<file path="src/rtl/rot_pkg.sv">
// rtl/rot_pkg.sv - shared constants, state type and position helpers for the rotating-segment sequencer
package rot_pkg;

    localparam int         NUM_POS     = 12;
    localparam logic [3:0] LAST_POS    = 4'd11;

    localparam logic [3:0] POS_TOP0    = 4'd0;
    localparam logic [3:0] POS_RIGHT_B = 4'd4;
    localparam logic [3:0] POS_BOT3    = 4'd6;
    localparam logic [3:0] POS_LEFT_E  = 4'd10;

    localparam logic [1:0] SPEED_X1      = 2'd0;
    localparam logic [1:0] SPEED_HALF    = 2'd1;
    localparam logic [1:0] SPEED_QUARTER = 2'd2;
    localparam logic [1:0] SPEED_EIGHTH  = 2'd3;

    typedef enum logic {
        STOP = 1'b0,
        RUN  = 1'b1
    } state_e;

    function automatic logic [3:0] next_pos(input logic [3:0] pos, input logic rev);
        if (rev) begin
            next_pos = (pos == POS_TOP0) ? LAST_POS : pos - 4'd1;
        end else begin
            next_pos = (pos == LAST_POS) ? POS_TOP0 : pos + 4'd1;
        end
    endfunction

    function automatic logic is_wrap(input logic [3:0] pos, input logic rev);
        is_wrap = rev ? (pos == POS_TOP0) : (pos == LAST_POS);
    endfunction

endpackage

</file>
<file path="src/rtl/sync_edge_n.sv">
// rtl/sync_edge_n.sv - 2-flop synchronizer (idle high) with registered falling-edge pulse
module sync_edge_n (
    input  logic clk,
    input  logic reset_n,
    input  logic din_n_i,
    output logic fall_o
);

    logic       s1_q;
    logic       s2_q;
    logic       prev_q;
    logic       fall_q;
    logic [2:0] vld_q;

    // vld_q marks when prev_q holds a real sample, so an input already low at
    // reset release is not mistaken for a falling edge.
    always_ff @(posedge clk or negedge reset_n) begin
        if (!reset_n) begin
            s1_q   <= 1'b1;
            s2_q   <= 1'b1;
            prev_q <= 1'b1;
            vld_q  <= 3'b000;
            fall_q <= 1'b0;
        end else begin
            s1_q   <= din_n_i;
            s2_q   <= s1_q;
            prev_q <= s2_q;
            vld_q  <= {vld_q[1:0], 1'b1};
            fall_q <= vld_q[2] & prev_q & ~s2_q;
        end
    end

    assign fall_o = fall_q;

endmodule

</file>
<file path="src/rtl/rot_position_gen.sv">
// rtl/rot_position_gen.sv - position sequencer (0-11) with prescaled free-run and single-step
module rot_position_gen
    import rot_pkg::*;
#(
    parameter int CLK_HZ  = 50_000_000,
    parameter int STEP_HZ = 8
) (
    input  logic       clk,
    input  logic       reset_n,
    input  logic       run,
    input  logic       dir,
    input  logic [1:0] speed,
    input  logic       step_n,
    output logic [3:0] pos_out,
    output logic       step_pulse,
    output logic       lap_done
);

    localparam int          DIV   = CLK_HZ / STEP_HZ;
    localparam int          CW    = $clog2(DIV * 8);
    localparam logic [CW:0] DIV_W = (CW + 1)'(DIV);
    localparam logic [CW:0] ONE_W = (CW + 1)'(1);

    logic          run_s1_q;
    logic          run_s2_q;
    logic          step_fall;
    state_e        state_q;
    logic [CW-1:0] cnt_q;
    logic [3:0]    pos_q;
    logic          step_pulse_q;
    logic          lap_q;

    logic [CW:0]   period;
    logic          tick;
    logic          step_ev;
    logic [3:0]    pos_d;

    sync_edge_n u_step_sync (
        .clk     (clk),
        .reset_n (reset_n),
        .din_n_i (step_n),
        .fall_o  (step_fall)
    );

    always_ff @(posedge clk or negedge reset_n) begin
        if (!reset_n) begin
            run_s1_q <= 1'b0;
            run_s2_q <= 1'b0;
        end else begin
            run_s1_q <= run;
            run_s2_q <= run_s1_q;
        end
    end

    // Compare with >= so a speed change that shortens the limit ticks at once.
    always_comb begin
        period  = DIV_W << speed;
        tick    = (state_q == RUN) && ({1'b0, cnt_q} >= (period - ONE_W));
        step_ev = tick || ((state_q == STOP) && step_fall);
        pos_d   = step_ev ? next_pos(pos_q, dir) : pos_q;
    end

    always_ff @(posedge clk or negedge reset_n) begin
        if (!reset_n) begin
            state_q      <= STOP;
            cnt_q        <= '0;
            pos_q        <= POS_TOP0;
            step_pulse_q <= 1'b0;
            lap_q        <= 1'b0;
        end else begin
            pos_q        <= pos_d;
            step_pulse_q <= step_ev;
            lap_q        <= step_ev && is_wrap(pos_q, dir);
            case (state_q)
                STOP: begin
                    cnt_q <= '0;
                    if (run_s2_q) begin
                        state_q <= RUN;
                    end
                end
                RUN: begin
                    if (!run_s2_q) begin
                        state_q <= STOP;
                        cnt_q   <= '0;
                    end else if (tick) begin
                        cnt_q <= '0;
                    end else begin
                        cnt_q <= cnt_q + CW'(1);
                    end
                end
                default: begin
                    state_q <= STOP;
                    cnt_q   <= '0;
                end
            endcase
        end
    end

    assign pos_out    = pos_q;
    assign step_pulse = step_pulse_q;
    assign lap_done   = lap_q;

endmodule

</file>
<file path="config.mk">
export PLATFORM = asap7
export DESIGN_NAME = rot_position_gen
export DESIGN_NICKNAME = d
export VERILOG_FILES = /design/src/rtl/rot_pkg.sv /design/src/rtl/sync_edge_n.sv /design/src/rtl/rot_position_gen.sv
export SDC_FILE = /design/constraint.sdc
export NUM_CORES = 1
export LEC_CHECK = 0
export BUFFER_PORTS_ARGS = -buffer_cell BUFx2_ASAP7_75t_R
export CAP_MARGIN = 20
export CORE_MARGIN = 1.5
export CORE_UTILIZATION = 29
export CORNER = WC
export DETAILED_ROUTE_END_ITERATION = 10
export GPL_ROUTABILITY_DRIVEN = 1
export PLACE_DENSITY = 0.49
export SETUP_SLACK_MARGIN = 30.0
export SYNTH_ARGS = -nofsm -noshare
export SYNTH_HDL_FRONTEND = slang
export SYNTH_HIERARCHICAL = 1
export SYNTH_MINIMUM_KEEP_SIZE = 0
export SYNTH_SLANG_ARGS = --single-unit
</file>
<file path="constraint.sdc">
# times in ps, capacitances in fF
create_clock -name clk -period 785 [get_ports clk]
set_clock_uncertainty 20 [all_clocks]
set_input_delay 39.25 -clock clk [delete_from_list [all_inputs] [get_ports clk]]
set_output_delay 39.25 -clock clk [all_outputs]
set_load 2 [all_outputs]
</file>
# ---- Word level (Yosys, flattened, before mapping)
# Cells that the tools add are included.
dict set report classes {
  add_sub_neg 4
  n_reduce_logical 5
  n_lt_le_gt_ge 1
  muxes 8
  shift 1
  bitwise 4
  n_eq_ne 1
}
# cell count
set ops {}
lappend ops {{$mux 26} 2}
lappend ops {{$pmux 26 s2} 1}
lappend ops {{$ge 26x27->1} 1}
lappend ops {{$shl 23x2->27 const A} 1}
lappend ops {{$sub 27x1->27 const B} 1}
lappend ops {{$add 26x1->26 const B} 1}
lappend ops {{$mux 4} 3}
lappend ops {{$add 4x1->4 const B} 1}
lappend ops {{$eq 4x4->1 const B} 1}
lappend ops {{$logic_not 4->1} 1}
lappend ops {{$sub 4x1->4 const B} 1}
lappend ops {{$logic_and 1x1->1} 3}
lappend ops {{$and 1x1->1} 2}
lappend ops {{$mux 1} 2}
lappend ops {{$not 1->1} 2}
lappend ops {{$logic_or 1x1->1} 1}
dict set report totals {
  reg_bits 42
  wordCells 36
  in_bits 7
  out_inout_bits 6
}

# ---- Depth between registers and ports, before layout
# Gate-level depths: netlist of the first run.
dict set report depth {
  depth_word 7
  ltp_mapped 10
  ltp_nobuf 8
}

# ---- By module
# Netlist of the first run, hierarchy kept.
# module area_per_inst_um2 cells_per_inst instances seq_area_each_um2
set modules_own_cells {}
lappend modules_own_cells {rot_position_gen 30.370 221 1 13.268}
lappend modules_own_cells {sync_edge_n 3.251 14 1 2.654}

# ---- Worst setup path before layout of the first run
# OpenSTA, ideal clock, no wires.
dict set report synth_timing {
  path_type {flip-flop to flip-flop}
  start {register cnt_q[0]}
  end {register cnt_q[23]}
  stages_incl_launch_ff 11
  arrival_ps 652.3
  setup_ps 33.0
  n_path_buf 2
  required_time_ps 732.0
  period_less_slack_ps 705.3
  setup_slack_ps 79.7
  path_cell_list {DFFASRHQNx1 -> OR5x1 -> OR4x1 -> OR5x1 -> OR3x1 -> BUFx3 -> OR3x1 -> OR2x2 -> NAND2x1 -> OA211x2 -> BUFx3}
}
dict set report synth_via {
  elab_chain_cells 5
  word_cells_on_any_way 6
  classes_between {1 x add/sub; 1 x order compare; 3 x mux; 1 x reduce/logical}
}
# item line_no
set synth_rtl {}
lappend synth_rtl {{from (decl)} rot_position_gen.sv:28} ;# logic [CW-1:0] cnt_q;
lappend synth_rtl {{from (signal assigned)} rot_position_gen.sv:88} ;# cnt_q <= cnt_q + CW'(1);
lappend synth_rtl {{$ge 26x27->1} rot_position_gen.sv:58} ;# tick = (state_q == RUN) && ({1'b0, cnt_q} >= (period - ONE_W));
lappend synth_rtl {{$logic_and 1x1->1} rot_position_gen.sv:58}
lappend synth_rtl {{$mux 26 (*)} rot_position_gen.sv:85} ;# end else if (tick) begin
lappend synth_rtl {{$mux 26 (*)} rot_position_gen.sv:82} ;# if (!run_s2_q) begin
lappend synth_rtl {{$pmux 26 s2 (*)} rot_position_gen.sv:74} ;# case (state_q)
# Every way passes the cells marked *; elsewhere a longest branch is shown, timed or not.
# A chain may end at the register's enable or synchronous reset.

# ---- Final worst setup path of the first run
dict set report layout_timing {
  start {register cnt_q[0]}
  end {register cnt_q[20]}
}
# The elaborated chain is that of the path after synthesis.

==> summary.md, run 1 <==
| Metric | Value |
|---|---|
| Register area share after synthesis | 0.4735 |
| Synth Register Bits | 42 |
| Worst-path maximum fanout | 8 |
| Maximum vdd drop | 0.8300 mV |
| Num CTS Buffers | 5 |
| Async set-reset flop share out of synthesis | 1.000 |
| Full die area | 189.5 um^2 |
| Net switching power | 0.00003379 W |
| Slowest stage delay, CP | 123 ps |
| RSZ-0062 raised after global routing | false |
| Crit path DAT | 756 ps |
| Cell count along the critical path | 8 |
| GRT overflow | 0 |
| I/O Pins | 13 |
| Largest net degree at the start of global routing | 23 |
| Worst-path cell chain | OR5x1 -> OR4x1 -> OR5x1 -> OR3x1 -> OR2x2 -> OR3x1 -> NAND2x1 -> AND3x1 |
| Slew at the pin closest to its max-slew limit | 149.9 ps |
| Final Max Tran Viols | 0 |
| Worst hold path class | in -> reg |
| Final WS setup | 64.95 ps |
| R2R cell count | 8 |
| Drt initial violations | 56 |
| Final Util | 0.3496 |
| Port bufs | 12 |
| Post-CTS Resized | 0 |
| Setup WS pre-CTS | 67.46 ps |
| Routed length per instance | 1.564 um |
| Area after DPL | 37.88 um^2 |
| H-tree depth | 2 |
| Design Area, Final | 39.56 um^2 |
| Max-cap check violation count | 0 |
| Sinks on the clock net | 42 |
| Top cells by count, synth | DFFASRHQNx1, AND3x1, INVx1 |
| Setup violators final | 0 |
| Flop pwr share | 0.430 |
| Yosys Warn Count | 33 |
| Routed vias | 2263 |
| Worst Hold Path Cells | 4 |
| TritonCTS clock tree | done |
| Ant diodes | 0 |
| Area growth syn-to-layout | 17.65% |
| Delay-heaviest family, CP | simple AND/OR/NAND/NOR gates |
| Crit path capture type | flop |
| Max Freq | 1389 MHz |
| Layout net count | 302 |
| Syn_area_per_cell | 0.1431 um^2 |
| Core area | 113.2 um^2 |
| Crit path required time | 821 ps |
| Synth area leader | DFFASRHQNx1 |
| Hold Fails Final Rpt | 0 |
| DRC Markers | 0 |
| Max-slew headroom | 0.5316 |
| FF-to-FF setup slack | 65 ps |
| Most frequent cell after synthesis | DFFASRHQNx1 |
| Post-DRT Antenna Nets | 0 |
| Post-DP HPWL | 415.7 um |
| All-Layer GR Usage | 0.03863 |
| Cell-internal power | 0.00005860 W |
| First-pass GRT wire length | 995 um |
| Vias in the first global route | 2150 |
| Pwr/cell area | 2345 nW/um^2 |
| Die X | 13.77 um |
| GPL Wtd Cong | 0.5136 |
| Drt pass-1 iters | 2 |
| CTS max path bufs | 2 |
| Final Cycle Share | 0.9173 |
| Sw frac | 0.3643 |
| Routed WL | 585 um |
| Status | finished, final reports clean |
| Combinational Power Share | 0.254 |
| Worst Path Class, Setup | reg -> reg |
| Top FF cell, synth | DFFASRHQNx1 |
| Minimum clock period | 720.0 ps |
| Die H | 13.77 um |
| Critical path's slowest cell | DFFASRHQNx1 |
| Clock-pin slew on the worst setup and hold paths | 42 ps |
| FP Rows | 39 |
| Clock power share | 0.316 |
| Post-Syn Area | 33.62 um^2 |
| Root Buffer Master | BUFx4 |
| Worst skew pair latency | 84 ps |
| Critical Path Start Type | flop |
| Syn Inst Count | 235 |
| WP buf/inv | 0 |
| Synth unique cells | 30 |
| DR vias/cell | 6.051 |
| Setup Fix Bufs, Post-CTS | 0 |
| Synth top area cells | DFFASRHQNx1, AND3x1, NAND2x1 |
| Yosys top cell area share | 0.4735 |
| Share of cells above drive strength 1 | 0.2534 |
| Lkg Pwr | 362.0 nW |
| Initial core utilization | 0.2971 |
| Total Neg Setup Slack | 0 ps |
[registers in the layout (all words and copies together), names as in the netlist]
register            count
u_step_sync/vld_q       3
lap_done                1
u_step_sync/fall_o      1
run_s2_q                1
pos_out                 4
cnt_q                  26
step_pulse              1
u_step_sync/prev_q      1
u_step_sync/s2_q        1
state_q                 1
u_step_sync/s1_q        1
run_s1_q                1
[metal layers]
metal / GRT usage / wire length [um] / up-vias
M1: - / - / 884
M2: 0.09394 / 262 / 1296
M3: 0.07335 / 279 / 71
M4: 0.01087 / 29 / 12
M5: 0.01074 / 13 / 0
M6: 0 / 0 / 0
M7: 0 / 0 / -
[power groups by stage]
stage	clock [W]	sequential, W	combinational [W]
3_3_place_gp	0	0.0000409	0.0000232
2_1_floorplan	0	0.0000404	0.0000179
4_1_cts	0.0000302	0.0000399	0.0000238
6_report	0.0000293	0.0000398	0.0000236
5_1_grt	0.0000317	0.0000401	0.0000251
3_5_place_dp	0	0.0000410	0.0000232
[repair_timing]
action	4_1_cts	5_1_grt
endpoints found under the hold margin	22	0
endpoints found under the setup margin	0	0
hold buffers	9	0
[worst register-to-register path, stage delays in order, from the launching register on]
cell and delay [ps]:
DFFASRHQNx1 123, OR5x1 107, OR4x1 86, OR5x1 103, OR3x1 84, OR2x2 59, OR3x1 54, NAND2x1 19
AND3x1 38
[cell usage in the layout (no fill, tap or decap), drive strengths merged, types with 3 or more instances in the layout]
master / instances
AND3: 28
OAI21: 6
NOR2: 6
AND2: 4
BUF: 28
XNOR2: 5
INV: 30
DFFASRHQN: 42
NAND2: 18
OR3: 16
OR2: 10
TIEHI: 43
OR5: 5
OA21: 11
OA211: 4
AO21: 11
OR4: 10
XOR2: 4
AO32: 3
[layout make-up]
| class | instances | area (um^2) |
|---|---|---|
| clock buffers | 5 | 0.5103 |
| clock inverters | 3 | 0.5103 |
| fillers | 576 | 73.60 |
| inverters | 28 | 1.268 |
| multi-input cells | 152 | 15.51 |
| flip-flops and latches | 42 | 15.92 |
| well taps | 78 | 2.274 |
| tie cells | 43 | 1.881 |
| repair buffers | 23 | 1.677 |
[cell families after synthesis]
family	count (synthesis)	share of synthesized area
fa+ha+maj	1	0.003903
other cells	2	0.002602
compound gates	41	0.1340
xor+xnor	9	0.04293
buf+inv	39	0.06245
flops	42	0.4735
simple gates	101	0.2806
[stage by stage]
| stage | std cells | power [W] | hold slack (ps) |
|---|---|---|---|
| after floorplan | 276 | 0.00005829 | -23.59 |
| after detailed placement | 357 | 0.00006415 | 26.38 |
| after global placement | 357 | 0.00006403 | 26.14 |
| after global routing | 374 | 0.00009686 | 3.961 |
| after CTS | 374 | 0.00009398 | 5.772 |
| final | 374 | 0.00009275 | 7.352 |
[final timing paths]
check / end / start
min in group asynchronous: pos_out[0] / reset_n
max in group asynchronous: u_step_sync/s1_q / reset_n
setup / recovery: cnt_q[20] / cnt_q[0]
hold reg to reg: u_step_sync/vld_q[2] / u_step_sync/vld_q[1]
hold / removal: run_s1_q / run
setup reg to reg: cnt_q[20] / cnt_q[0]
Note: power is estimated with default switching activity, not from simulation.
==> run 2: changes to the inputs <==
Clock period 785 ps to 670 ps, I/O delays scaled along.
==> run 2 against run 1 <==
Effect of this change: clock power increased by 24%; global-route usage up 0.18 points; count of clock-buffer cells in the layout stayed put; cell area rose by 3.1%; via count up 4.5%; total power increased by 20%; sequential power up 17%; critical path depth unchanged; flip-flop and latch count unchanged; hold slack lost 2.0 ps; core utilization is 1.1 points higher; critical path type unchanged; largest power group unchanged.
==> summary.md, run 2 (synthesis gave the netlist of run 1 again) <==
| Metric | Value |
|---|---|
| RR Endpoint | cnt_q[23] (was cnt_q[20]) |
| Lkg Pwr | 385.9 nW (was 362.0 nW) |
| Crit path DAT | 658 ps (was 756 ps) |
| Design Area, Final | 40.78 um^2 (was 39.56 um^2) |
| Share of cells above drive strength 1 | 0.2894 (was 0.2534) |
| Area after DPL | 38.75 um^2 (was 37.88 um^2) |
| Biggest register | cnt_q (unchanged) |
| Vias in the first global route | 2118 (was 2150) |
| Net switching power | 0.00004153 W (was 0.00003379 W) |
| Initial core utilization | 0.2971 (unchanged) |
| Critical path's slowest cell | DFFASRHQNx1 (unchanged) |
| Maximum vdd drop | 0.9215 mV (was 0.8300 mV) |
| Slowest stage delay, CP | 110 ps (was 123 ps) |
| Post-DRT Antenna Nets | 0 (unchanged) |
| Commonest non-fill, non-tap cell in the layout | TIEHIx1 (unchanged) |
| TritonCTS clock tree | done (unchanged) |
| Crit path capture type | flop (unchanged) |
| Max-slew headroom | 0.4533 (was 0.5316) |
| Hold WS | 5.398 ps (was 7.352 ps) |
| Cell-internal power | 0.00006973 W (was 0.00005860 W) |
| Worst-path cell chain | OR5x1 -> OR4x1 -> OR5x1 -> OR3x1 -> OR3x1 -> OR2x2 -> NAND2x1 -> OA211x2 (was OR5x1 -> OR4x1 -> OR5x1 -> OR3x1 -> OR2x2 -> OR3x1 -> NAND2x1 -> AND3x1) |
| Flop pwr share | 0.417 (was 0.430) |
| Setup violators final | 0 (unchanged) |
| Sinks on the clock net | 42 (unchanged) |
| Worst hold path class | in -> async (was in -> reg) |
| DR vias/cell | 6.077 (was 6.051) |
| Crit path required time | 708 ps (was 821 ps) |
| Final Cycle Share | 0.9242 (was 0.9173) |
| Area growth syn-to-layout | 21.29% (was 17.65%) |
| Routed length per instance | 1.627 um (was 1.564 um) |
| RSZ-0062 raised after global routing | false (unchanged) |
| Die H | 13.77 um (unchanged) |
| I/O Pins | 13 (unchanged) |
| Dpl cells | 368 (was 357) |
| Largest net degree at the start of global routing | 26 (was 23) |
| Post-CTS Resized | 0 (unchanged) |
| Core area | 113.2 um^2 (unchanged) |
| Hold Fails Final Rpt | 0 (unchanged) |
| Most frequent cells in the layout | TIEHIx1, DFFASRHQNx1, BUFx2 (was TIEHIx1, DFFASRHQNx1, AND3x1) |
| M4 Usage GRT | 0.01026 (was 0.01087) |
| Worst r2r src | cnt_q[3] (was cnt_q[0]) |
| Worst skew pair latency | 85 ps (was 84 ps) |
| Slew at the pin closest to its max-slew limit | 175.0 ps (was 149.9 ps) |
| First-pass GRT wire length | 1015 um (was 995 um) |
| Clock power share | 0.326 (was 0.316) |
| Combinational Power Share | 0.257 (was 0.254) |
| DRC Markers | 0 (unchanged) |
| All-Layer GR Usage | 0.04043 (was 0.03863) |
| M3 global-route usage | 0.08307 (was 0.07335) |
| Post-DP HPWL | 453.1 um (was 415.7 um) |
| Non-Filler Instances | 389 (was 374) |
| Routed WL | 633 um (was 585 um) |
| Most Used Layer, Global Route | M2 (unchanged) |
| Final Max Tran Viols | 0 (unchanged) |
| Max reg flops | 26 (unchanged) |
| Routed vias | 2364 (was 2263) |
| CTS max path bufs | 2 (unchanged) |
| Grt M2 use | 0.08977 (was 0.09394) |
| Status | finished, final reports clean (unchanged) |
| Critical Path Start Type | flop (unchanged) |
| Die X | 13.77 um (unchanged) |
| Ant diodes | 0 (unchanged) |
| Max-cap check violation count | 0 (unchanged) |
| GPL Wtd Cong | 0.5109 (was 0.5136) |
| Port bufs | 12 (unchanged) |
| Full die area | 189.5 um^2 (unchanged) |
| Drt pass-1 iters | 4 (was 2) |
| Num CTS Buffers | 5 (unchanged) |
| FF-to-FF setup slack | 51 ps (was 65 ps) |
| Max Freq | 1615 MHz (was 1389 MHz) |
| Drt initial violations | 95 (was 56) |
| Clock-pin slew on the worst setup and hold paths | 45 ps (was 42 ps) |
| FP Rows | 39 (unchanged) |
| Pwr/cell area | 2738 nW/um^2 (was 2345 nW/um^2) |
| Layout net count | 317 (was 302) |
| GRT overflow | 0 (unchanged) |
| Total Neg Setup Slack | 0 ps (unchanged) |
| Worst Path Class, Setup | reg -> reg (unchanged) |
| Worst-path maximum fanout | 5 (was 8) |
| Sw frac | 0.3720 (was 0.3643) |
| Root Buffer Master | BUFx4 (unchanged) |
| H-tree depth | 2 (unchanged) |
| Minimum clock period | 619.2 ps (was 720.0 ps) |
| R2R cell count | 8 (unchanged) |
run 2: changes by cell type in the layout (fill, tap and decap cells not counted), sizes merged:
cell | previous run | this run
BUF | 28 | 43
run 2: worst max-delay path by stage:
| stage | startpoint | end | cells after the start |
|---|---|---|---|
| 2_1_floorplan | cnt_q[1] | cnt_q[23] | 10 |
| 3_3_place_gp | cnt_q[1] | cnt_q[23] | 8 |
| 3_5_place_dp | cnt_q[1] | cnt_q[23] | 8 |
| 4_1_cts | cnt_q[0] | cnt_q[23] | 8 |
| 5_1_grt | cnt_q[3] | cnt_q[23] | 8 |
| 6_report | cnt_q[3] | cnt_q[23] | 8 |
run 2: power by group through the flow:
| stage | logic (W) | registers, W | clock network, W |
|---|---|---|---|
| 3_3_place_gp | 0.0000276 | 0.0000478 | 0 |
| 6_report | 0.0000287 | 0.0000466 | 0.0000363 |
| 5_1_grt | 0.0000301 | 0.0000470 | 0.0000392 |
| 2_1_floorplan | 0.0000209 | 0.0000474 | 0 |
| 3_5_place_dp | 0.0000277 | 0.0000479 | 0 |
| 4_1_cts | 0.0000286 | 0.0000467 | 0.0000375 |
run 2: through the flow:
stage               utilization  setup WS, ps   power (W)
finish                   0.3604         50.80   0.0001116
global route             0.3604         31.27   0.0001163
floorplan                     -        -26.92  0.00006823
CTS                      0.3590         41.20   0.0001128
detailed placement       0.3425         47.24  0.00007560
global placement         0.3425         51.54  0.00007543
run 2: area by class of cell:
class / instances / area (um^2)
Clock buffer: 5 / 0.5103
Clock inverter: 3 / 0.5540
Fill cell: 563 / 72.38
Inverter: 28 / 1.268
Multi-Input combinational cell: 152 / 15.51
Sequential cell: 42 / 15.92
Tap cell: 78 / 2.274
Tie cell: 43 / 1.881
Timing Repair Buffer: 38 / 2.858
run 2: timing repair:
| action | CTS | global route |
|---|---|---|
| hold endpoints to repair | 19 | 0 |
| endpoints found under the setup margin | 0 | 2 |
| hold buffers | 11 | 0 |
| setup buffers | 0 | 2 |
run 2: critical path: cells and delay by family (launching register included):
kind | cells | cell delay (ps)
DFF | 1 | 110
AOI/OAI and AO/OA | 1 | 42
and+or+nand+nor | 7 | 420
run 2: metal layers:
metal  up-vias  wire (um)
M4          21         32
M2        1349        257
M1         914          -
M3          80        322
M5           0         20
M7           -          0
M6           0          0
